`src/rtl/pixel_stream_pkg.sv`:
```
// Shared definitions for the packed-RGB stream sink.
//   - default frame geometry and the words-per-line it implies
//   - byte lanes of b/g/r within one unpacked pixel
//   - framing FSM state encodings
//   - bit positions of the sticky error flags
package pixel_stream_pkg;

    localparam int DEF_X_SIZE = 1280;
    localparam int DEF_Y_SIZE = 720;
    localparam int DEF_WPL    = (DEF_X_SIZE * 3) / 4;

    // Counter widths sized for the default geometry.
    localparam int X_W    = 11;
    localparam int Y_W    = 10;
    localparam int WCNT_W = 11;

    // Each pixel arrives as three consecutive bytes: b, g, r.
    localparam int B_LANE = 0;
    localparam int G_LANE = 1;
    localparam int R_LANE = 2;

    localparam int ACC_DEPTH  = 6;
    localparam int PUSH_BYTES = 4;
    localparam int POP_BYTES  = 3;

    typedef enum logic {
        ST_SYNC   = 1'b0,
        ST_ACTIVE = 1'b1
    } state_t;

    localparam int ERR_SOF_EARLY = 0;
    localparam int ERR_SOF_LATE  = 1;
    localparam int ERR_EOL_EARLY = 2;
    localparam int ERR_EOL_LATE  = 3;
    localparam int ERR_COUNT     = 4;

endpackage

```
`src/rtl/pixel_byte_accum.sv`:
```
// Six-byte accumulator: accepts one 32-bit word (4 bytes) and releases one
// 3-byte pixel from the head. Byte 0 of the register array is the head.
// Ports:
//   clk, rst     clock, asynchronous active-high reset
//   flush        discard all buffered bytes (a simultaneous push is kept)
//   push, din    append the 4 bytes of din, little-endian
//   pop          drop the 3 head bytes
//   cnt          current occupancy, 0..6
//   head         3 head bytes, byte k at head[8k+7:8k]
module pixel_byte_accum
    import pixel_stream_pkg::*;
(
    input  logic        clk,
    input  logic        rst,
    input  logic        flush,
    input  logic        push,
    input  logic        pop,
    input  logic [31:0] din,
    output logic [2:0]  cnt,
    output logic [23:0] head
);

    logic [7:0] byte_q [ACC_DEPTH];
    logic [7:0] byte_d [ACC_DEPTH];
    logic [2:0] cnt_q;
    logic [2:0] cnt_d;
    logic [2:0] base;

    always_comb begin
        byte_d = byte_q;
        cnt_d  = cnt_q;
        base   = cnt_q;
        if (flush) begin
            base  = 3'd0;
            cnt_d = 3'd0;
        end else if (pop) begin
            for (int i = 0; i < ACC_DEPTH - POP_BYTES; i++) begin
                byte_d[i] = byte_q[i + POP_BYTES];
            end
            base  = cnt_q - 3'd3;
            cnt_d = cnt_q - 3'd3;
        end
        // New bytes land right after whatever survives the pop/flush.
        if (push) begin
            for (int i = 0; i < ACC_DEPTH; i++) begin
                for (int k = 0; k < PUSH_BYTES; k++) begin
                    if ({1'b0, base} + 4'(k) == 4'(i)) begin
                        byte_d[i] = din[8*k +: 8];
                    end
                end
            end
            cnt_d = cnt_d + 3'd4;
        end
    end

    always_ff @(posedge clk or posedge rst) begin
        if (rst) begin
            cnt_q <= 3'd0;
            for (int i = 0; i < ACC_DEPTH; i++) begin
                byte_q[i] <= 8'h00;
            end
        end else begin
            cnt_q  <= cnt_d;
            byte_q <= byte_d;
        end
    end

    assign cnt  = cnt_q;
    assign head = {byte_q[2], byte_q[1], byte_q[0]};

endmodule

```
`src/rtl/pixel_unpacker.sv`:
```
// AXI4-Stream packed-RGB sink: unpacks 32-bit words (tuser = SOF,
// tlast = EOL) into one 24-bit pixel per handshake with x/y position,
// checks frame geometry and resynchronises on framing errors.
// Ports:
//   in_stream_aclk, periph_reset        clock, asynchronous active-high reset
//   in_stream_t*                        input stream (tkeep ignored)
//   r, g, b, pix_valid, pix_ready       pixel output handshake
//   x, y, sof, eol                      position and frame/line markers
//   err_*                               sticky framing errors, cleared by clr_err
//   frame_count                         complete error-free frames, wraps
//
// state  | meaning
// SYNC   | discarding words until one carries tuser
// ACTIVE | inside a frame, unpacking and checking geometry
module pixel_unpacker
    import pixel_stream_pkg::*;
#(
    parameter int X_SIZE     = DEF_X_SIZE,
    parameter int Y_SIZE     = DEF_Y_SIZE,
    parameter int FCNT_WIDTH = 16
)(
    input  logic                  in_stream_aclk,
    input  logic                  periph_reset,
    input  logic [31:0]           in_stream_tdata,
    input  logic [3:0]            in_stream_tkeep,
    input  logic                  in_stream_tlast,
    input  logic                  in_stream_tuser,
    input  logic                  in_stream_tvalid,
    output logic                  in_stream_tready,
    output logic [7:0]            r,
    output logic [7:0]            g,
    output logic [7:0]            b,
    output logic                  pix_valid,
    input  logic                  pix_ready,
    output logic [X_W-1:0]        x,
    output logic [Y_W-1:0]        y,
    output logic                  sof,
    output logic                  eol,
    output logic                  err_sof_early,
    output logic                  err_sof_late,
    output logic                  err_eol_early,
    output logic                  err_eol_late,
    input  logic                  clr_err,
    output logic [FCNT_WIDTH-1:0] frame_count
);

    localparam int WPL = (X_SIZE * 3) / 4;
    localparam logic [WCNT_W-1:0] WCNT_LAST = WCNT_W'(WPL - 1);
    localparam logic [Y_W-1:0]    LCNT_LAST = Y_W'(Y_SIZE - 1);
    localparam logic [X_W-1:0]    X_LAST    = X_W'(X_SIZE - 1);
    localparam logic [Y_W-1:0]    Y_LAST    = Y_W'(Y_SIZE - 1);

    state_t                state_q;
    state_t                state_d;
    logic                  rdy_en_q;
    logic [2:0]            cnt;
    logic [23:0]           head;
    logic [WCNT_W-1:0]     wcnt_q;
    logic [Y_W-1:0]        lcnt_q;
    logic [X_W-1:0]        x_q;
    logic [Y_W-1:0]        y_q;
    logic [ERR_COUNT-1:0]  err_q;
    logic [ERR_COUNT-1:0]  err_set;
    logic [FCNT_WIDTH-1:0] fcnt_q;
    logic                  accept;
    logic                  pop;
    logic                  flush;
    logic                  push;
    logic                  frame_start;
    logic                  word_adv;
    logic                  at_frame_start;
    logic                  chk_sof_early;
    logic                  chk_sof_late;
    logic                  chk_eol_early;
    logic                  chk_eol_late;
    logic                  tkeep_unused;

    assign tkeep_unused = ^in_stream_tkeep;

    // tready stays low for the first cycle after reset so that it reads 0
    // throughout reset even though SYNC otherwise accepts unconditionally.
    always_ff @(posedge in_stream_aclk or posedge periph_reset) begin
        if (periph_reset) begin
            rdy_en_q <= 1'b0;
        end else begin
            rdy_en_q <= 1'b1;
        end
    end

    // ready and valid are mutually exclusive in ACTIVE, so a word is only
    // ever taken when fewer than one whole pixel is buffered.
    assign in_stream_tready = (state_q == ST_SYNC) ? rdy_en_q : (cnt < 3'd3);
    assign pix_valid        = (state_q == ST_ACTIVE) && (cnt >= 3'd3);
    assign accept           = in_stream_tvalid & in_stream_tready;
    assign pop              = pix_valid & pix_ready;

    assign at_frame_start = (wcnt_q == '0) && (lcnt_q == '0);
    assign chk_sof_early  = in_stream_tuser & ~at_frame_start;
    assign chk_sof_late   = ~in_stream_tuser & at_frame_start;
    assign chk_eol_early  = in_stream_tlast & (wcnt_q != WCNT_LAST);
    assign chk_eol_late   = ~in_stream_tlast & (wcnt_q == WCNT_LAST);

    always_ff @(posedge in_stream_aclk or posedge periph_reset) begin
        if (periph_reset) begin
            state_q <= ST_SYNC;
        end else begin
            state_q <= state_d;
        end
    end

    always_comb begin
        state_d = state_q;
        case (state_q)
            ST_SYNC: begin
                if (accept && in_stream_tuser) begin
                    state_d = ST_ACTIVE;
                end
            end
            ST_ACTIVE: begin
                // An early SOF restarts in place; every other error resyncs.
                if (accept && !chk_sof_early &&
                    (chk_sof_late || chk_eol_early || chk_eol_late)) begin
                    state_d = ST_SYNC;
                end
            end
            default: state_d = ST_SYNC;
        endcase
    end

    always_comb begin
        push        = 1'b0;
        flush       = 1'b0;
        frame_start = 1'b0;
        word_adv    = 1'b0;
        err_set     = '0;
        case (state_q)
            ST_SYNC: begin
                if (accept && in_stream_tuser) begin
                    flush       = 1'b1;
                    push        = 1'b1;
                    frame_start = 1'b1;
                end
            end
            ST_ACTIVE: begin
                if (accept) begin
                    if (chk_sof_early) begin
                        err_set[ERR_SOF_EARLY] = 1'b1;
                        flush       = 1'b1;
                        push        = 1'b1;
                        frame_start = 1'b1;
                    end else if (chk_sof_late) begin
                        err_set[ERR_SOF_LATE] = 1'b1;
                        flush = 1'b1;
                    end else if (chk_eol_early) begin
                        err_set[ERR_EOL_EARLY] = 1'b1;
                        flush = 1'b1;
                    end else if (chk_eol_late) begin
                        err_set[ERR_EOL_LATE] = 1'b1;
                        flush = 1'b1;
                    end else begin
                        push     = 1'b1;
                        word_adv = 1'b1;
                    end
                end
            end
            default: ;
        endcase
    end

    pixel_byte_accum u_accum (
        .clk   (in_stream_aclk),
        .rst   (periph_reset),
        .flush (flush),
        .push  (push),
        .pop   (pop),
        .din   (in_stream_tdata),
        .cnt   (cnt),
        .head  (head)
    );

    always_ff @(posedge in_stream_aclk or posedge periph_reset) begin
        if (periph_reset) begin
            wcnt_q <= '0;
            lcnt_q <= '0;
        end else if (frame_start) begin
            // The SOF word itself is word 0, so the next expected is word 1.
            wcnt_q <= WCNT_W'(1);
            lcnt_q <= '0;
        end else if (word_adv) begin
            if (wcnt_q == WCNT_LAST) begin
                wcnt_q <= '0;
                lcnt_q <= (lcnt_q == LCNT_LAST) ? '0 : lcnt_q + 1'b1;
            end else begin
                wcnt_q <= wcnt_q + 1'b1;
            end
        end else if (flush) begin
            wcnt_q <= '0;
            lcnt_q <= '0;
        end
    end

    always_ff @(posedge in_stream_aclk or posedge periph_reset) begin
        if (periph_reset) begin
            x_q <= '0;
            y_q <= '0;
        end else if (frame_start) begin
            x_q <= '0;
            y_q <= '0;
        end else if (pop) begin
            if (x_q == X_LAST) begin
                x_q <= '0;
                y_q <= (y_q == Y_LAST) ? '0 : y_q + 1'b1;
            end else begin
                x_q <= x_q + 1'b1;
            end
        end
    end

    // Any error flushes the accumulator and resets position, so the last
    // pixel of a frame can only be emitted if the frame ran clean from SOF.
    always_ff @(posedge in_stream_aclk or posedge periph_reset) begin
        if (periph_reset) begin
            fcnt_q <= '0;
        end else if (pop && (x_q == X_LAST) && (y_q == Y_LAST)) begin
            fcnt_q <= fcnt_q + 1'b1;
        end
    end

    // A new error in the same cycle as clr_err keeps its flag set.
    always_ff @(posedge in_stream_aclk or posedge periph_reset) begin
        if (periph_reset) begin
            err_q <= '0;
        end else begin
            err_q <= (err_q & ~{ERR_COUNT{clr_err}}) | err_set;
        end
    end

    assign r             = head[8*R_LANE +: 8];
    assign g             = head[8*G_LANE +: 8];
    assign b             = head[8*B_LANE +: 8];
    assign x             = x_q;
    assign y             = y_q;
    assign sof           = pix_valid && (x_q == '0) && (y_q == '0);
    assign eol           = pix_valid && (x_q == X_LAST);
    assign err_sof_early = err_q[ERR_SOF_EARLY];
    assign err_sof_late  = err_q[ERR_SOF_LATE];
    assign err_eol_early = err_q[ERR_EOL_EARLY];
    assign err_eol_late  = err_q[ERR_EOL_LATE];
    assign frame_count   = fcnt_q;

endmodule

```
`config.mk`:
```
export PLATFORM = asap7
export DESIGN_NAME = pixel_unpacker
export DESIGN_NICKNAME = d
export VERILOG_FILES = /design/src/rtl/pixel_stream_pkg.sv /design/src/rtl/pixel_byte_accum.sv /design/src/rtl/pixel_unpacker.sv
export SDC_FILE = /design/constraint.sdc
export NUM_CORES = 1
export LEC_CHECK = 0
export ABC_CLOCK_PERIOD_IN_PS = 640
export BUFFER_PORTS_ARGS = -buffer_cell BUFx2_ASAP7_75t_R
export CORE_MARGIN = 1.2
export CORE_UTILIZATION = 50
export CORNER = WC
export DETAILED_ROUTE_END_ITERATION = 10
export PLACE_DENSITY = 0.83
export SYNTH_ARGS = -nofsm -noshare
export SYNTH_HDL_FRONTEND = slang
export SYNTH_SLANG_ARGS = --single-unit
```
`constraint.sdc`:
```
# times in ps, capacitances in fF
create_clock -name in_stream_aclk -period 640 [get_ports in_stream_aclk]
set_input_delay 64 -clock in_stream_aclk [delete_from_list [all_inputs] [get_ports in_stream_aclk]]
set_output_delay 64 -clock in_stream_aclk [all_outputs]
set_load 1 [all_outputs]
```
Word level (Yosys, flattened, before mapping)

Index checks and enable logic that the tools add are counted.

$add $sub $neg: 10
Order comparisons: 2
Eq/ne operators: 26
Mux-type cells: 75
Bitwise logic cells: 13
Reduce and logical (&&, ||, !) cells: 32

Operators by type and width:

| cell                                                     | count |
|---|---|
| 2-to-1 mux 8 bit                                         | 24 |
| 2-to-1 mux 10 bit                                        | 9 |
| 2-to-1 mux 11 bit                                        | 7 |
| 2-to-1 mux 24 bit                                        | 2 |
| 2-to-1 mux 48 bit                                        | 1 |
| equality test 4 x 2 -> 1 bit (second input constant)     | 6 |
| equality test 4 x 3 -> 1 bit (second input constant)     | 6 |
| adder 11 x 1 -> 11 bit (second input constant)           | 2 |
| zero test 11 bit                                         | 2 |
| 2-to-1 mux 1 bit                                         | 21 |
| adder 10 x 1 -> 10 bit (second input constant)           | 2 |
| equality test 10 bit (second input constant)             | 2 |
| zero test 10 bit                                         | 2 |
| adder 16 x 1 -> 16 bit (second input constant)           | 1 |
| zero test 4 bit                                          | 4 |
| equality test 4 x 1 -> 1 bit (second input constant)     | 3 |
| 2-to-1 mux 3 bit                                         | 4 |
| nonzero test 4 bit                                       | 3 |
| equality test 11 x 10 -> 1 bit (second input constant)   | 1 |
| equality test 11 bit (second input constant)             | 1 |
| inequality test 11 x 10 -> 1 bit (second input constant) | 1 |
| logical AND 1 bit                                        | 10 |
| AND reduction 2 bit                                      | 5 |
| adder 3 x 2 -> 4 bit (second input constant)             | 2 |
| other kinds (21)                                         | 37 |

Register bits: 115
Bits of input ports: 43
Output and inout bits: 69
Word-level logic and storage cells: 173

Longest topological paths before layout

Gate-level depths: netlist of run 1.

Word-level depth: 15
Mapped depth: 11
Gate-level depth less buffers: 7

By module

From an unflattened synthesis of run 1, not the netlist that was laid out.

Cells, all modules: 898
Area total of the unflattened synthesis: 118.433 um2

By module, submodules not included:

| module           | instances | cells each | area each (um2) | sequential area each (um2) |
|---|---|---|---|---|
| pixel_byte_accum | 1         | 494        | 62.898          | 19.333 |
| pixel_unpacker   | 1         | 404        | 55.535          | 24.261 |

Worst setup path after synthesis of run 1

No wires, ideal clock.

Path type: flip-flop to flip-flop
Start point: register x_q[6], in the netlist x[6]
End point: register fcnt_q[15], in the netlist frame_count[15]
Arrival: 601.5 ps
Setup slack: -0.3 ps
Stages on the path, launching flop included: 8
Buffers on the path: 0
Path through: DFFASRHQNx1 > OR5x1 > OR5x2 > OR5x2 > OR5x2 > OR3x2 > NOR2x2 > XNOR2x1

Longest elaborated chain between the ends: 3

Ends and longest elaborated chain:

| what                            | RTL line              | text |
|---|---|---|
| start: declaration              | pixel_unpacker.sv:60  | `logic [X_W-1:0] x_q;` |
| start signal: assignment        | pixel_unpacker.sv:214 | `x_q <= x_q + 1'b1;` |
| equality test 11 bit            | pixel_unpacker.sv:224 | `end else if (pop && (x_q == X_LAST) && (y_q == Y_LAST)) begin` |
| logical AND 1 bit (2 in series) | pixel_unpacker.sv:224 |  |
| end signal: assignment          | pixel_unpacker.sv:225 | `fcnt_q <= fcnt_q + 1'b1;` |
| end: declaration                | pixel_unpacker.sv:64  | `logic [FCNT_WIDTH-1:0] fcnt_q;` |

Every way passes these cells.
A chain may end at the register's enable or synchronous reset.

Final worst setup path of run 1

Start point: register wcnt_q[0]
End point: register u_accum.byte_q[21] (netlist name)

Longest elaborated chain between the ends: 14
Elaborated cells on any way between the ends: 34

Ends and longest elaborated chain:

| what                               | RTL line               | text |
|---|---|---|
| start: declaration                 | pixel_unpacker.sv:58   | `logic [WCNT_W-1:0] wcnt_q;` |
| start signal: assignment           | pixel_unpacker.sv:194  | `wcnt_q <= wcnt_q + 1'b1;` |
| equality test 11 x 10 -> 1 bit     | pixel_unpacker.sv:101  | `assign chk_eol_late = ~in_stream_tlast & (wcnt_q == WCNT_LAST);` |
| bitwise AND 1 bit                  | pixel_unpacker.sv:101  |  |
| 2-to-1 mux 1 bit                   | pixel_unpacker.sv:157  | `end else if (chk_eol_late) begin` |
| 2-to-1 mux 1 bit                   | pixel_unpacker.sv:154  | `end else if (chk_eol_early) begin` |
| 2-to-1 mux 1 bit                   | pixel_unpacker.sv:151  | `end else if (chk_sof_late) begin` |
| 2-to-1 mux 1 bit                   | pixel_unpacker.sv:146  | `if (chk_sof_early) begin` |
| 2-to-1 mux 1 bit                   | pixel_unpacker.sv:145  | `if (accept) begin` |
| one-hot mux 1 bit (2 select lines) | pixel_unpacker.sv:136  | `case (state_q)` |
| 2-to-1 mux 3 bit                   | pixel_byte_accum.sv:33 | `if (flush) begin` |
| adder 3 x 1 -> 4 bit               | pixel_byte_accum.sv:47 | `if ({1'b0, base} + 4'(k) == 4'(i)) begin` |
| equality test 4 x 2 -> 1 bit       | pixel_byte_accum.sv:47 |  |
| 2-to-1 mux 8 bit (3 in series)     | pixel_byte_accum.sv:47 |  |
| end signal: assignment             | pixel_byte_accum.sv:64 | `byte_q <= byte_d;` |
| end: declaration                   | pixel_byte_accum.sv:23 | `logic [7:0] byte_q [ACC_DEPTH];` |

Several ways; a longest one is shown, not always the timed one.

==> metrics.txt, run 1 <==
# TYPE chip_impl_metric gauge
chip_impl_info{name="dominantRegCellSynth",value="DFFASRHQNx1_ASAP7_75t_R"} 1
chip_impl_metric{name="synthesized_area_per_cell",unit="sq um"} 0.137
chip_impl_metric{name="wl_m2",unit="microns"} 865
chip_impl_metric{name="cp.arrival",unit="ps"} 717
chip_impl_metric{name="design_area",unit="sq um"} 132
chip_impl_metric{name="holdPathStages",unit=""} 4
chip_impl_metric{name="first_iter_violations",unit=""} 219
chip_impl_metric{name="fin_worst_hold_slack",unit="ps"} 8.64
chip_impl_info{name="hold_path.class",value="input pin to flip-flop"} 1
chip_impl_metric{name="r2r.worst_path.cells",unit=""} 8
chip_impl_info{name="cts_tree",value="built"} 1
chip_impl_metric{name="slew_violations",unit=""} 0
chip_impl_metric{name="grt_max_degree",unit=""} 62
chip_impl_info{name="status",value="finished, final reports clean"} 1
chip_impl_info{name="synth_area_leaders",value="DFFASRHQNx1_ASAP7_75t_R (40%), AND2x2_ASAP7_75t_R (4.6%), BUFx2_ASAP7_75t_R (4.3%)"} 1
chip_impl_metric{name="detail_route.first_pass.iterations",unit=""} 4
chip_impl_metric{name="clk_path_buf_depth",unit=""} 2
chip_impl_info{name="setup.worst_path.end_class",value="flip-flop"} 1
chip_impl_metric{name="initial_utilization",unit="%"} 50.9
chip_impl_metric{name="p_total",unit="mW"} 0.864
chip_impl_metric{name="synth_register_bits",unit=""} 115
chip_impl_info{name="rr_startpoint",value="wcnt_q[0]$_DFFE_PP0P_"} 1
chip_impl_metric{name="layout.cells.non_filler",unit=""} 1177
chip_impl_metric{name="placed_cells",unit=""} 1117
chip_impl_metric{name="die_height",unit="microns"} 17.2
chip_impl_metric{name="period_share",unit="%"} 98.3
chip_impl_metric{name="grt_pass1_vias",unit=""} 7675
chip_impl_metric{name="critPathRequiredTime",unit="ps"} 728
chip_impl_metric{name="ys_types",unit=""} 42
chip_impl_info{name="critical_path.startpoint_type",value="flip-flop"} 1
chip_impl_metric{name="floorplan.die.width",unit="microns"} 17.2
chip_impl_metric{name="timing_hold_violations_final",unit=""} 0
chip_impl_metric{name="worst-path-max-fanout",unit=""} 8
chip_impl_metric{name="vias",unit=""} 8520
chip_impl_metric{name="fin_worst_skew",unit="ps"} 7.80
chip_impl_metric{name="floorplan.core_area",unit="sq um"} 214
chip_impl_info{name="clockRootBuffer",value="BUFx4_ASAP7_75t_R"} 1
chip_impl_metric{name="synth.cell_area",unit="sq um"} 109
chip_impl_metric{name="post-route-min-period",unit="ps"} 629
chip_impl_metric{name="gp_congestion",unit=""} 0.587
chip_impl_metric{name="average_wire_per_standard_cell",unit="microns"} 2.10
chip_impl_metric{name="netlist.area_leader.share",unit="%"} 40.0
chip_impl_metric{name="place.port_buffers",unit=""} 107
chip_impl_metric{name="syn_inst",unit=""} 797
chip_impl_metric{name="irDropWorstVdd",unit="uV"} 2580
chip_impl_metric{name="diodes",unit=""} 0
chip_impl_metric{name="setup.reg_to_reg.worst_slack",unit="ps"} 11
chip_impl_metric{name="design.die.area",unit="sq um"} 295
chip_impl_metric{name="setup-violations-final",unit=""} 0
chip_impl_metric{name="synth_async_sr_flop_share",unit="%"} 100
chip_impl_info{name="synthDominantAreaCellType",value="DFFASRHQNx1_ASAP7_75t_R"} 1
chip_impl_metric{name="finalNetCount",unit=""} 1099
chip_impl_metric{name="cts_inserted_buffers",unit=""} 17
chip_impl_metric{name="area_growth_syn_to_layout",unit="%"} 21.0
chip_impl_metric{name="cap_viol_max_count",unit=""} 0
chip_impl_metric{name="grt_overflow_total",unit=""} 0
chip_impl_metric{name="io_pins",unit=""} 112
chip_impl_metric{name="clk_pin_slew",unit="ps"} 21
chip_impl_metric{name="vias_per_cell",unit=""} 7.24
chip_impl_metric{name="place_ws",unit="ps"} 8.31
chip_impl_metric{name="dp_hpwl",unit="mm"} 1.87
chip_impl_metric{name="setup_total_negative_slack",unit="ps"} 0
chip_impl_metric{name="ys_warn_count",unit=""} 1
chip_impl_info{name="critical_path.reg2reg.endpoint",value="u_accum.byte_q[21]$_DFFE_PP0P_"} 1
chip_impl_metric{name="cts.sinks",unit=""} 115
chip_impl_info{name="critPathKind",value="flip-flop to flip-flop"} 1
chip_impl_info{name="grt_setup_unrepaired",value="false"} 1
chip_impl_metric{name="wl_m3",unit="mm"} 1.27
chip_impl_metric{name="max_slew.worst_pin.slew",unit="ps"} 236
chip_impl_metric{name="power_density",unit="nW/um^2"} 6550
chip_impl_info{name="worstHoldStart",value="in_stream_tdata[31]"} 1
chip_impl_metric{name="ys_seq_area_share",unit="%"} 40.0
chip_impl_metric{name="final_util",unit="%"} 61.6
chip_impl_metric{name="share_of_cells_above_drive_strength_1",unit="%"} 38.8
chip_impl_metric{name="worst_slack",unit="ps"} 11.1
chip_impl_metric{name="postPlaceCellArea",unit="sq um"} 125
chip_impl_metric{name="rows",unit=""} 54
chip_impl_metric{name="grt_util_all_layers",unit="%"} 10.1
chip_impl_metric{name="slew_limit_headroom",unit="%"} 26.4
chip_impl_metric{name="final_antenna_net_count",unit=""} 0
chip_impl_metric{name="highest_clock_rate",unit="MHz"} 1590
chip_impl_metric{name="detail_route.wirelength",unit="mm"} 2.47
chip_impl_metric{name="m4WireLength",unit="microns"} 261
chip_impl_metric{name="route.detailed.drc",unit=""} 0
chip_impl_info{name="hold-path-endpoint",value="u_accum.byte_q[7]$_DFFE_PP0P_"} 1
chip_impl_metric{name="cts_max_level",unit=""} 4
chip_impl_metric{name="wire_length_of_the_first_global_routing_pass",unit="mm"} 3.90
chip_impl_metric{name="leakagePower",unit="nW"} 1390
chip_impl_metric{name="clk-insertion-delay-late",unit="ps"} 123
cells in the mapped netlist, types with 8 or more instances:
| master | count |
|---|---|
| DFFASRHQNx1_ASAP7_75t_R | 115 |
| INVx1_ASAP7_75t_R | 102 |
| BUFx2_ASAP7_75t_R | 64 |
| AND2x2_ASAP7_75t_R | 57 |
| AO21x1_ASAP7_75t_R | 47 |
| AND3x1_ASAP7_75t_R | 45 |
| NAND2x1_ASAP7_75t_R | 42 |
| OA21x2_ASAP7_75t_R | 42 |
| OR3x1_ASAP7_75t_R | 32 |
| AND4x1_ASAP7_75t_R | 26 |
| OAI21x1_ASAP7_75t_R | 24 |
| XNOR2x2_ASAP7_75t_R | 24 |
| AO221x1_ASAP7_75t_R | 18 |
| OA211x2_ASAP7_75t_R | 16 |
| AOI21x1_ASAP7_75t_R | 15 |
| OR4x1_ASAP7_75t_R | 15 |
| NOR2x1_ASAP7_75t_R | 13 |
| AOI22x1_ASAP7_75t_R | 12 |
| OR2x2_ASAP7_75t_R | 11 |
| OR5x1_ASAP7_75t_R | 10 |
| AO211x2_ASAP7_75t_R | 8 |
| OAI22x1_ASAP7_75t_R | 8 |
state kept, by name, summed over array words and instances (netlist names), 3 cells and up:
signal and flops:
frame_count 16, u_accum.byte_q 24, wcnt_q 11, lcnt_q 10
y 10, u_accum.cnt 3, err_q 4, u_accum.head 24
x 11
cells in the final DEF, fill, tap and decap left out, types with 5 or more instances in the layout:
master | synthesis | routed
AND2x2_ASAP7_75t_R | 57 | 57
AND3x1_ASAP7_75t_R | 45 | 45
AND4x1_ASAP7_75t_R | 26 | 26
AND5x1_ASAP7_75t_R | 5 | 5
AO211x2_ASAP7_75t_R | 8 | 8
AO21x1_ASAP7_75t_R | 47 | 45
AO221x1_ASAP7_75t_R | 18 | 18
AOI21x1_ASAP7_75t_R | 15 | 15
AOI22x1_ASAP7_75t_R | 12 | 12
BUFx10_ASAP7_75t_R | 0 | 18
BUFx2_ASAP7_75t_R | 64 | 186
BUFx6f_ASAP7_75t_R | 2 | 8
DFFASRHQNx1_ASAP7_75t_R | 115 | 115
INVx1_ASAP7_75t_R | 102 | 101
INVx4_ASAP7_75t_R | 0 | 5
NAND2x1_ASAP7_75t_R | 42 | 41
NOR2x1_ASAP7_75t_R | 13 | 13
OA211x2_ASAP7_75t_R | 16 | 16
OA21x2_ASAP7_75t_R | 42 | 42
OAI21x1_ASAP7_75t_R | 24 | 24
OAI22x1_ASAP7_75t_R | 8 | 8
OR2x2_ASAP7_75t_R | 11 | 11
OR3x1_ASAP7_75t_R | 32 | 32
OR4x1_ASAP7_75t_R | 15 | 15
OR5x1_ASAP7_75t_R | 10 | 10
TIEHIx1_ASAP7_75t_R | 1 | 116
XNOR2x2_ASAP7_75t_R | 24 | 24
XOR2x2_ASAP7_75t_R | 5 | 5
worst max-delay path by stage:
stage / start / endpoint / slack [ps] / depth (start not counted)
final: wcnt_q[0]$_DFFE_PP0P_ / u_accum.byte_q[21]$_DFFE_PP0P_ / 11 / 8
after global routing: x[2]$_DFFE_PP0P_ / eol / 3 / 7
after CTS: x[2]$_DFFE_PP0P_ / eol / 3 / 7
after detailed placement: wcnt_q[0]$_DFFE_PP0P_ / u_accum.byte_q[7]$_DFFE_PP0P_ / 8 / 9
after global placement: wcnt_q[0]$_DFFE_PP0P_ / u_accum.byte_q[5]$_DFFE_PP0P_ / 14 / 9
after floorplan: x[6]$_DFFE_PP0P_ / frame_count[15]$_DFFE_PP0P_ / 3 / 7
power by group:
| group | internal [mW] | switching, mW | leakage [nW] |
|---|---|---|---|
| combinational | 0.213 | 0.219 | 1020 |
| clock | 0.112 | 0.0738 | 99.7 |
| sequential | 0.212 | 0.0324 | 268 |
final cells by class:
cell class / instances / area, sq um
Clock inverter: 10 / 0.875
Multi-Input combinational cell: 507 / 55.5
Sequential cell: 115 / 43.6
Tie cell: 116 / 5.07
Inverter: 102 / 4.51
Fill cell: 1128 / 82.2
Clock buffer: 22 / 4.20
Tap cell: 108 / 3.15
Timing Repair Buffer: 197 / 15.0
routing by layer:
metal,track usage (%),share of wire [%]
M6,0,0
M3,20.9,51
M4,2.39,11
M7,0,0
M5,2.68,2.8
M2,23.0,35
kinds of logic after synthesis:
kind of cell / synth area share, %
AO/OA/AOI/OAI: 23.3
XOR/XNOR: 4.59
buffers and inverters: 9.15
flip-flops: 40.0
other: 0.0401
AND/OR/NAND/NOR: 22.9
critical path, stage by stage, from the launching register on:
cell and delay [ps]:
DFFASRHQNx1_ASAP7_75t_R 109, OR2x2_ASAP7_75t_R 47, OR5x1_ASAP7_75t_R 101, OA21x2_ASAP7_75t_R 52, OR4x1_ASAP7_75t_R 83, BUFx2_ASAP7_75t_R 56
NAND2x1_ASAP7_75t_R 55, AND3x1_ASAP7_75t_R 55, OA21x2_ASAP7_75t_R 33
timing repair:
item | 4_1_cts | 5_1_grt
hold buffers | 27 | 0
gates resized for setup | 0 | 3
endpoints found under the hold margin | 48 | 0
pin swaps | 1 | 1
setup endpoints to repair | 1 | 23
setup buffers | 0 | 1
gates cloned | 0 | 0
(Power assumes the default switching activity.)
==> run 2: changes to the inputs <==
Settings changed: CORE_UTILIZATION 50 to 35, PLACE_DENSITY 0.83 to 0.65.
==> run 2 against run 1 <==
Compared with the run above:
- first-iteration DRC count rose by 12%
- flip-flop and latch count did not move
- critical path depth up 1
- wire length is 7.3% higher
- register-to-register slack improved by 4 ps
- critical path type unchanged
- critical endpoint is now u_accum.head[19]$_DFF_PP0_
- largest cell class unchanged
- highest routed layer unchanged
==> metrics.txt, run 2 (synthesized netlist as in run 1, its figures left out) <==
# TYPE chip_impl_metric gauge
chip_impl_metric{name="fin_worst_skew",unit="ps"} 7.98
chip_impl_metric{name="slew_limit_headroom",unit="%"} 26.8
chip_impl_metric{name="clk_pin_slew",unit="ps"} 22
chip_impl_metric{name="place_ws",unit="ps"} 14.7
chip_impl_metric{name="initial_utilization",unit="%"} 35.8
chip_impl_metric{name="timing_hold_violations_final",unit=""} 0
chip_impl_metric{name="io_pins",unit=""} 112
chip_impl_info{name="hold_path.class",value="input pin to flip-flop"} 1
chip_impl_info{name="cts_tree",value="built"} 1
chip_impl_metric{name="vias_per_cell",unit=""} 7.10
chip_impl_metric{name="cts_inserted_buffers",unit=""} 17
chip_impl_metric{name="first_iter_violations",unit=""} 245
chip_impl_info{name="critical_path.startpoint_type",value="flip-flop"} 1
chip_impl_info{name="final_common_cell",value="BUFx2_ASAP7_75t_R"} 1
chip_impl_metric{name="floorplan.die.width",unit="microns"} 20.0
chip_impl_metric{name="postPlaceCellArea",unit="sq um"} 125
chip_impl_metric{name="detail_route.first_pass.iterations",unit=""} 4
chip_impl_metric{name="worst-path-max-fanout",unit=""} 9
chip_impl_metric{name="wl_m3",unit="mm"} 1.30
chip_impl_metric{name="holdPathStages",unit=""} 4
chip_impl_info{name="layout.cells.most_common_list",value="BUFx2_ASAP7_75t_R (188), TIEHIx1_ASAP7_75t_R (116), DFFASRHQNx1_ASAP7_75t_R (115), INVx1_ASAP7_75t_R (101), AND2x2_ASAP7_75t_R (57)"} 1
chip_impl_metric{name="post-route-min-period",unit="ps"} 625
chip_impl_metric{name="power_density",unit="nW/um^2"} 6510
chip_impl_metric{name="area_growth_syn_to_layout",unit="%"} 21.7
chip_impl_metric{name="slew_violations",unit=""} 0
chip_impl_metric{name="clock_power_share",unit="%"} 22.2
chip_impl_metric{name="setup_total_negative_slack",unit="ps"} 0
chip_impl_info{name="critPathKind",value="flip-flop to flip-flop"} 1
chip_impl_metric{name="m4WireLength",unit="microns"} 242
chip_impl_metric{name="max_slew.worst_pin.slew",unit="ps"} 234
chip_impl_metric{name="r2r.worst_path.cells",unit=""} 9
chip_impl_metric{name="pwr-share-seq",unit="%"} 28.2
chip_impl_metric{name="fin_worst_hold_slack",unit="ps"} 7.62
chip_impl_metric{name="grt_util_all_layers",unit="%"} 7.91
chip_impl_info{name="clockRootBuffer",value="BUFx4_ASAP7_75t_R"} 1
chip_impl_metric{name="die_height",unit="microns"} 20.0
chip_impl_info{name="rr_startpoint",value="wcnt_q[0]$_DFFE_PP0P_"} 1
chip_impl_metric{name="clk-insertion-delay-late",unit="ps"} 124
chip_impl_metric{name="gp_congestion",unit=""} 0.573
chip_impl_metric{name="wl_m2",unit="mm"} 1.04
chip_impl_metric{name="average_wire_per_standard_cell",unit="microns"} 2.21
chip_impl_info{name="worstHoldStart",value="clr_err"} 1
chip_impl_metric{name="layout.cells.non_filler",unit=""} 1199
chip_impl_metric{name="share_of_cells_above_drive_strength_1",unit="%"} 38.8
chip_impl_metric{name="route.detailed.drc",unit=""} 0
chip_impl_metric{name="design.die.area",unit="sq um"} 402
chip_impl_metric{name="cts.sinks",unit=""} 115
chip_impl_metric{name="setup-violations-final",unit=""} 0
chip_impl_metric{name="n_fill_cell",unit=""} 1588
chip_impl_metric{name="grt_max_degree",unit=""} 91
chip_impl_metric{name="detail_route.wirelength",unit="mm"} 2.65
chip_impl_metric{name="cp.arrival",unit="ps"} 738
chip_impl_metric{name="critPathRequiredTime",unit="ps"} 753
chip_impl_metric{name="rows",unit=""} 64
chip_impl_info{name="setup.worst_path.end_class",value="flip-flop"} 1
chip_impl_metric{name="final_antenna_net_count",unit=""} 0
chip_impl_metric{name="clk_path_buf_depth",unit=""} 2
chip_impl_metric{name="floorplan.core_area",unit="sq um"} 304
chip_impl_metric{name="cap_viol_max_count",unit=""} 0
chip_impl_metric{name="design_area",unit="sq um"} 133
chip_impl_info{name="status",value="finished, final reports clean"} 1
chip_impl_metric{name="grt_overflow_total",unit=""} 0
chip_impl_metric{name="total_switching_power",unit="mW"} 0.328
chip_impl_metric{name="leakagePower",unit="nW"} 1390
chip_impl_metric{name="sw_share",unit="%"} 38.0
chip_impl_metric{name="wire_length_of_the_first_global_routing_pass",unit="mm"} 4.09
chip_impl_metric{name="period_share",unit="%"} 97.7
chip_impl_metric{name="place.port_buffers",unit=""} 107
chip_impl_info{name="cp-startpoint",value="wcnt_q[0]$_DFFE_PP0P_"} 1
chip_impl_metric{name="power.share.combinational",unit="%"} 49.6
chip_impl_metric{name="cts_max_level",unit=""} 4
chip_impl_metric{name="p_total",unit="mW"} 0.863
chip_impl_info{name="grt_setup_unrepaired",value="false"} 1
chip_impl_metric{name="diodes",unit=""} 0
chip_impl_metric{name="highest_clock_rate",unit="MHz"} 1600
chip_impl_metric{name="grt_pass1_vias",unit=""} 7682
chip_impl_metric{name="irDropWorstVdd",unit="uV"} 2720
chip_impl_metric{name="placed_cells",unit=""} 1139
chip_impl_metric{name="finalNetCount",unit=""} 1101
chip_impl_metric{name="worst_slack",unit="ps"} 14.7
chip_impl_metric{name="final_util",unit="%"} 43.6
chip_impl_metric{name="dp_hpwl",unit="mm"} 1.97
chip_impl_metric{name="vias",unit=""} 8516
chip_impl_metric{name="intPower",unit="mW"} 0.534
-- run 2: cell count changes in the layout (fill, tap and decap cells not counted), sizes merged --
| cell | delta |
|---|---|
| BUF | +3 |
| CKINVDC | +1 |
| INV | -2 |
-- run 2: layer usage --
layer	global-route usage [%]	up-vias	part of all wire, %
M1	-	3168	-
M2	18.9	4779	39
M3	15.6	501	49
M4	2.20	68	9.1
M5	1.84	0	2.5
M6	0	0	0
M7	0	-	0
-- run 2: final cells by class --
| cell class | instances | area (sq um) | area share [%] |
|---|---|---|---|
| sequential | 115 | 43.6 | 32.9 |
| tie | 116 | 5.07 | 3.82 |
| clock buffer | 23 | 4.33 | 3.26 |
| inverter | 102 | 4.51 | 3.40 |
| tap | 128 | 3.73 | 2.81 |
| multi-input combinational | 507 | 55.5 | 41.8 |
| timing repair buffer | 199 | 15.0 | 11.3 |
| clock inverter | 9 | 1.01 | 0.758 |
-- run 2: final timing paths --
path | to | slack [ps]
min in group asynchronous | u_accum.head[1]$_DFF_PP0_ | 8
worst max-delay path | u_accum.head[19]$_DFF_PP0_ | 15
max in group asynchronous | wcnt_q[5]$_DFFE_PP0P_ | 444
worst min register to register | u_accum.byte_q[15]$_DFFE_PP0P_ | 83
worst max register to register | u_accum.head[19]$_DFF_PP0_ | 15
worst min-delay path | err_q[2]$_DFF_PP0_ | 8
-- run 2: power by group through the flow --
stage | Sequential (mW) | Clock [mW] | Combinational (mW)
2_1_floorplan | 0.245 | 0 | 0.356
3_3_place_gp | 0.246 | 0 | 0.419
3_5_place_dp | 0.246 | 0 | 0.421
4_1_cts | 0.244 | 0.193 | 0.427
5_1_grt | 0.247 | 0.200 | 0.449
6_report | 0.244 | 0.192 | 0.428
-- run 2: critical path, stage by stage (launching register included) --
cell                     delay (ps)
DFFASRHQNx1_ASAP7_75t_R         105
BUFx2_ASAP7_75t_R                48
AND4x1_ASAP7_75t_R               47
AND4x1_ASAP7_75t_R               64
AOI21x1_ASAP7_75t_R              34
OR4x1_ASAP7_75t_R                87
BUFx2_ASAP7_75t_R                55
AO21x1_ASAP7_75t_R               70
OA222x2_ASAP7_75t_R              66
OA21x2_ASAP7_75t_R               37
-- run 2: timing repair --
item	in CTS	in global routing
setup buffers	1	0
endpoints found under the hold margin	49	1
gates resized for setup	0	4
pin swaps	1	0
hold buffers	26	1
endpoints found under the setup margin	1	12
==> run 3: changes to the inputs <==
Settings changed: ABC_CLOCK_PERIOD_IN_PS 640 to default, CELL_PAD_IN_SITES_DETAIL_PLACEMENT from default to 0, CELL_PAD_IN_SITES_GLOBAL_PLACEMENT from default to 1, PLACE_DENSITY 0.65 to 0.75.
==> run 3 against run 2 <==
Compared with the run above:
- register-to-register slack better by 4 ps
- clock skew rose by 0.64 ps
- non-clock buffer count rose by 2
- flip-flop and latch count did not move
- sequential power hardly changed
- critical path depth down 2
- clock-buffer cell count grew 4
- first-iteration DRC count decreased by 3.3%
- critical endpoint is now eol
- largest cell class unchanged
- highest routed layer unchanged
==> metrics.txt, run 3 (synthesized netlist as in run 1, its figures left out) <==
# TYPE chip_impl_metric gauge
chip_impl_metric{name="floorplan.die.width",unit="microns"} 20.0
chip_impl_metric{name="power_density",unit="nW/um^2"} 6590
chip_impl_metric{name="floorplan.core_area",unit="sq um"} 304
chip_impl_metric{name="postPlaceCellArea",unit="sq um"} 125
chip_impl_info{name="grt_setup_unrepaired",value="false"} 1
chip_impl_metric{name="grt.m3_usage",unit="%"} 16.5
chip_impl_metric{name="clock_power_share",unit="%"} 22.9
chip_impl_metric{name="rows",unit=""} 64
chip_impl_info{name="layout.cells.most_common_list",value="BUFx2_ASAP7_75t_R (188), TIEHIx1_ASAP7_75t_R (116), DFFASRHQNx1_ASAP7_75t_R (115), INVx1_ASAP7_75t_R (101), AND2x2_ASAP7_75t_R (57)"} 1
chip_impl_metric{name="dp_hpwl",unit="mm"} 2.03
chip_impl_metric{name="grt_util_m4",unit="%"} 2.13
chip_impl_metric{name="slew_limit_headroom",unit="%"} 35.5
chip_impl_metric{name="cts_inserted_buffers",unit=""} 17
chip_impl_metric{name="holdPathStages",unit=""} 4
chip_impl_metric{name="pwr-share-seq",unit="%"} 27.8
chip_impl_metric{name="die_height",unit="microns"} 20.0
chip_impl_metric{name="final_antenna_net_count",unit=""} 0
chip_impl_info{name="clockRootBuffer",value="BUFx4_ASAP7_75t_R"} 1
chip_impl_metric{name="post-route-min-period",unit="ps"} 622
chip_impl_metric{name="max_slew.worst_pin.slew",unit="ps"} 206
chip_impl_info{name="worstHoldStart",value="clr_err"} 1
chip_impl_metric{name="design_area",unit="sq um"} 133
chip_impl_metric{name="fin_worst_skew",unit="ps"} 8.62
chip_impl_info{name="critical_path.startpoint_type",value="flip-flop"} 1
chip_impl_info{name="final_common_cell",value="BUFx2_ASAP7_75t_R"} 1
chip_impl_metric{name="sw_share",unit="%"} 36.9
chip_impl_metric{name="grt_util_all_layers",unit="%"} 8.06
chip_impl_metric{name="grt_max_degree",unit=""} 48
chip_impl_metric{name="period_share",unit="%"} 97.2
chip_impl_metric{name="highest_clock_rate",unit="MHz"} 1610
chip_impl_info{name="setup.worst_path.end_class",value="primary output"} 1
chip_impl_metric{name="average_wire_per_standard_cell",unit="microns"} 2.22
chip_impl_metric{name="timing_hold_violations_final",unit=""} 0
chip_impl_info{name="hold-path-endpoint",value="err_q[2]$_DFF_PP0_"} 1
chip_impl_metric{name="final_util",unit="%"} 43.7
chip_impl_metric{name="cp.arrival",unit="ps"} 558
chip_impl_metric{name="p_total",unit="mW"} 0.876
chip_impl_metric{name="cts.sinks",unit=""} 115
chip_impl_metric{name="clk_pin_slew",unit="ps"} 21
chip_impl_metric{name="route.detailed.drc",unit=""} 0
chip_impl_metric{name="wire_length_of_the_first_global_routing_pass",unit="mm"} 4.16
chip_impl_metric{name="place.port_buffers",unit=""} 107
chip_impl_info{name="hold_path.class",value="input pin to flip-flop"} 1
chip_impl_metric{name="first_iter_violations",unit=""} 237
chip_impl_info{name="critPathKind",value="flip-flop to primary output"} 1
chip_impl_metric{name="leakagePower",unit="nW"} 1400
chip_impl_metric{name="setup_total_negative_slack",unit="ps"} 0
chip_impl_metric{name="detail_route.wirelength",unit="mm"} 2.67
chip_impl_metric{name="grt_use_m2",unit="%"} 18.5
chip_impl_metric{name="gp_congestion",unit=""} 0.569
chip_impl_metric{name="io_pins",unit=""} 112
chip_impl_metric{name="cts_max_level",unit=""} 4
chip_impl_metric{name="critPathRequiredTime",unit="ps"} 576
chip_impl_info{name="status",value="finished, final reports clean"} 1
chip_impl_metric{name="cap_viol_max_count",unit=""} 0
chip_impl_metric{name="design.die.area",unit="sq um"} 402
chip_impl_metric{name="finalNetCount",unit=""} 1103
chip_impl_metric{name="worst_slack",unit="ps"} 18.2
chip_impl_info{name="rr_startpoint",value="wcnt_q[0]$_DFFE_PP0P_"} 1
chip_impl_metric{name="worst-path-max-fanout",unit=""} 5
chip_impl_metric{name="vias",unit=""} 8561
chip_impl_info{name="top_usage_layer",value="M2"} 1
chip_impl_metric{name="irDropWorstVdd",unit="uV"} 2080
chip_impl_metric{name="setup-violations-final",unit=""} 0
chip_impl_metric{name="area_growth_syn_to_layout",unit="%"} 22.0
chip_impl_metric{name="vias_per_cell",unit=""} 7.13
chip_impl_metric{name="grt_pass1_vias",unit=""} 7854
chip_impl_metric{name="intPower",unit="mW"} 0.551
chip_impl_metric{name="grt_overflow_total",unit=""} 0
chip_impl_metric{name="n_fill_cell",unit=""} 1619
chip_impl_metric{name="total_switching_power",unit="mW"} 0.323
chip_impl_metric{name="clk_path_buf_depth",unit=""} 2
chip_impl_metric{name="power.share.combinational",unit="%"} 49.3
chip_impl_metric{name="slew_violations",unit=""} 0
chip_impl_info{name="critical_path.reg2reg.endpoint",value="u_accum.head[21]$_DFF_PP0_"} 1
chip_impl_metric{name="initial_utilization",unit="%"} 35.8
chip_impl_metric{name="r2r.worst_path.cells",unit=""} 8
chip_impl_metric{name="detail_route.first_pass.iterations",unit=""} 4
chip_impl_info{name="cts_tree",value="built"} 1
chip_impl_metric{name="clk-insertion-delay-late",unit="ps"} 124
chip_impl_metric{name="diodes",unit=""} 0
chip_impl_metric{name="share_of_cells_above_drive_strength_1",unit="%"} 38.8
chip_impl_metric{name="setup.reg_to_reg.worst_slack",unit="ps"} 19
chip_impl_metric{name="place_ws",unit="ps"} 25.5
[run 3: changes by cell type in the layout (fill, tap and decap cells not counted), sizes merged]
cell     previous run  this run
BUF               222       228
INV               110       107
CKINVDC             1         0
[run 3: stage by stage]
stage               std cells  hold slack, ps
floorplan                 912            72.4
global placement         1140            83.8
detailed placement       1140            83.0
CTS                      1199           0.782
global route             1201            5.51
finish                   1201            8.64
[run 3: repair_timing]
item | CTS | global route
endpoints found under the setup margin | 1 | 1
setup buffers | 0 | 1
gates cloned | 0 | 0
hold buffers | 27 | 1
pin swaps | 1 | 1
resized for setup | 0 | 1
endpoints found under the hold margin | 67 | 2
[run 3: power groups by stage]
stage	Sequential (mW)	Combinational, mW	Clock, mW
finish	0.244	0.432	0.200
global route	0.247	0.454	0.208
CTS	0.244	0.432	0.202
detailed placement	0.247	0.425	0
global placement	0.247	0.424	0
floorplan	0.245	0.356	0
[run 3: cell type report]
class	instances	area [sq um]	area share, %
flip-flops and latches	115	43.6	32.8
well taps	128	3.73	2.81
repair buffers	201	15.2	11.4
clock buffers	27	5.06	3.80
tie cells	116	5.07	3.82
clock inverters	5	0.394	0.296
multi-input cells	507	55.4	41.7
inverters	102	4.51	3.39
[run 3: worst max path at each step]
stage	from	end	slack, ps	cells past startpoint
2_1_floorplan	x[6]$_DFFE_PP0P_	frame_count[15]$_DFFE_PP0P_	3	7
3_3_place_gp	x[6]$_DFFE_PP0P_	frame_count[15]$_DFFE_PP0P_	28	7
3_5_place_dp	x[6]$_DFFE_PP0P_	frame_count[15]$_DFFE_PP0P_	25	7
4_1_cts	x[6]$_DFFE_PP0P_	eol	1	7
5_1_grt	wcnt_q[0]$_DFFE_PP0P_	u_accum.head[21]$_DFF_PP0_	0.6	8
6_report	x[6]$_DFFE_PP0P_	eol	18	7
[run 3: critical path, stage by stage (launching register included)]
cell and delay (ps):
DFFASRHQNx1_ASAP7_75t_R 92, BUFx2_ASAP7_75t_R 47, OR4x1_ASAP7_75t_R 59, OR4x1_ASAP7_75t_R 65
OR2x2_ASAP7_75t_R 49, OR4x2_ASAP7_75t_R 76, INVx1_ASAP7_75t_R 16, BUFx2_ASAP7_75t_R 28
[run 3: routing by layer]
metal	vias up	wire, microns
M7	-	0
M6	0	0
M5	0	73
M4	81	218
M3	429	1330
M2	4879	1050
M1	3172	-
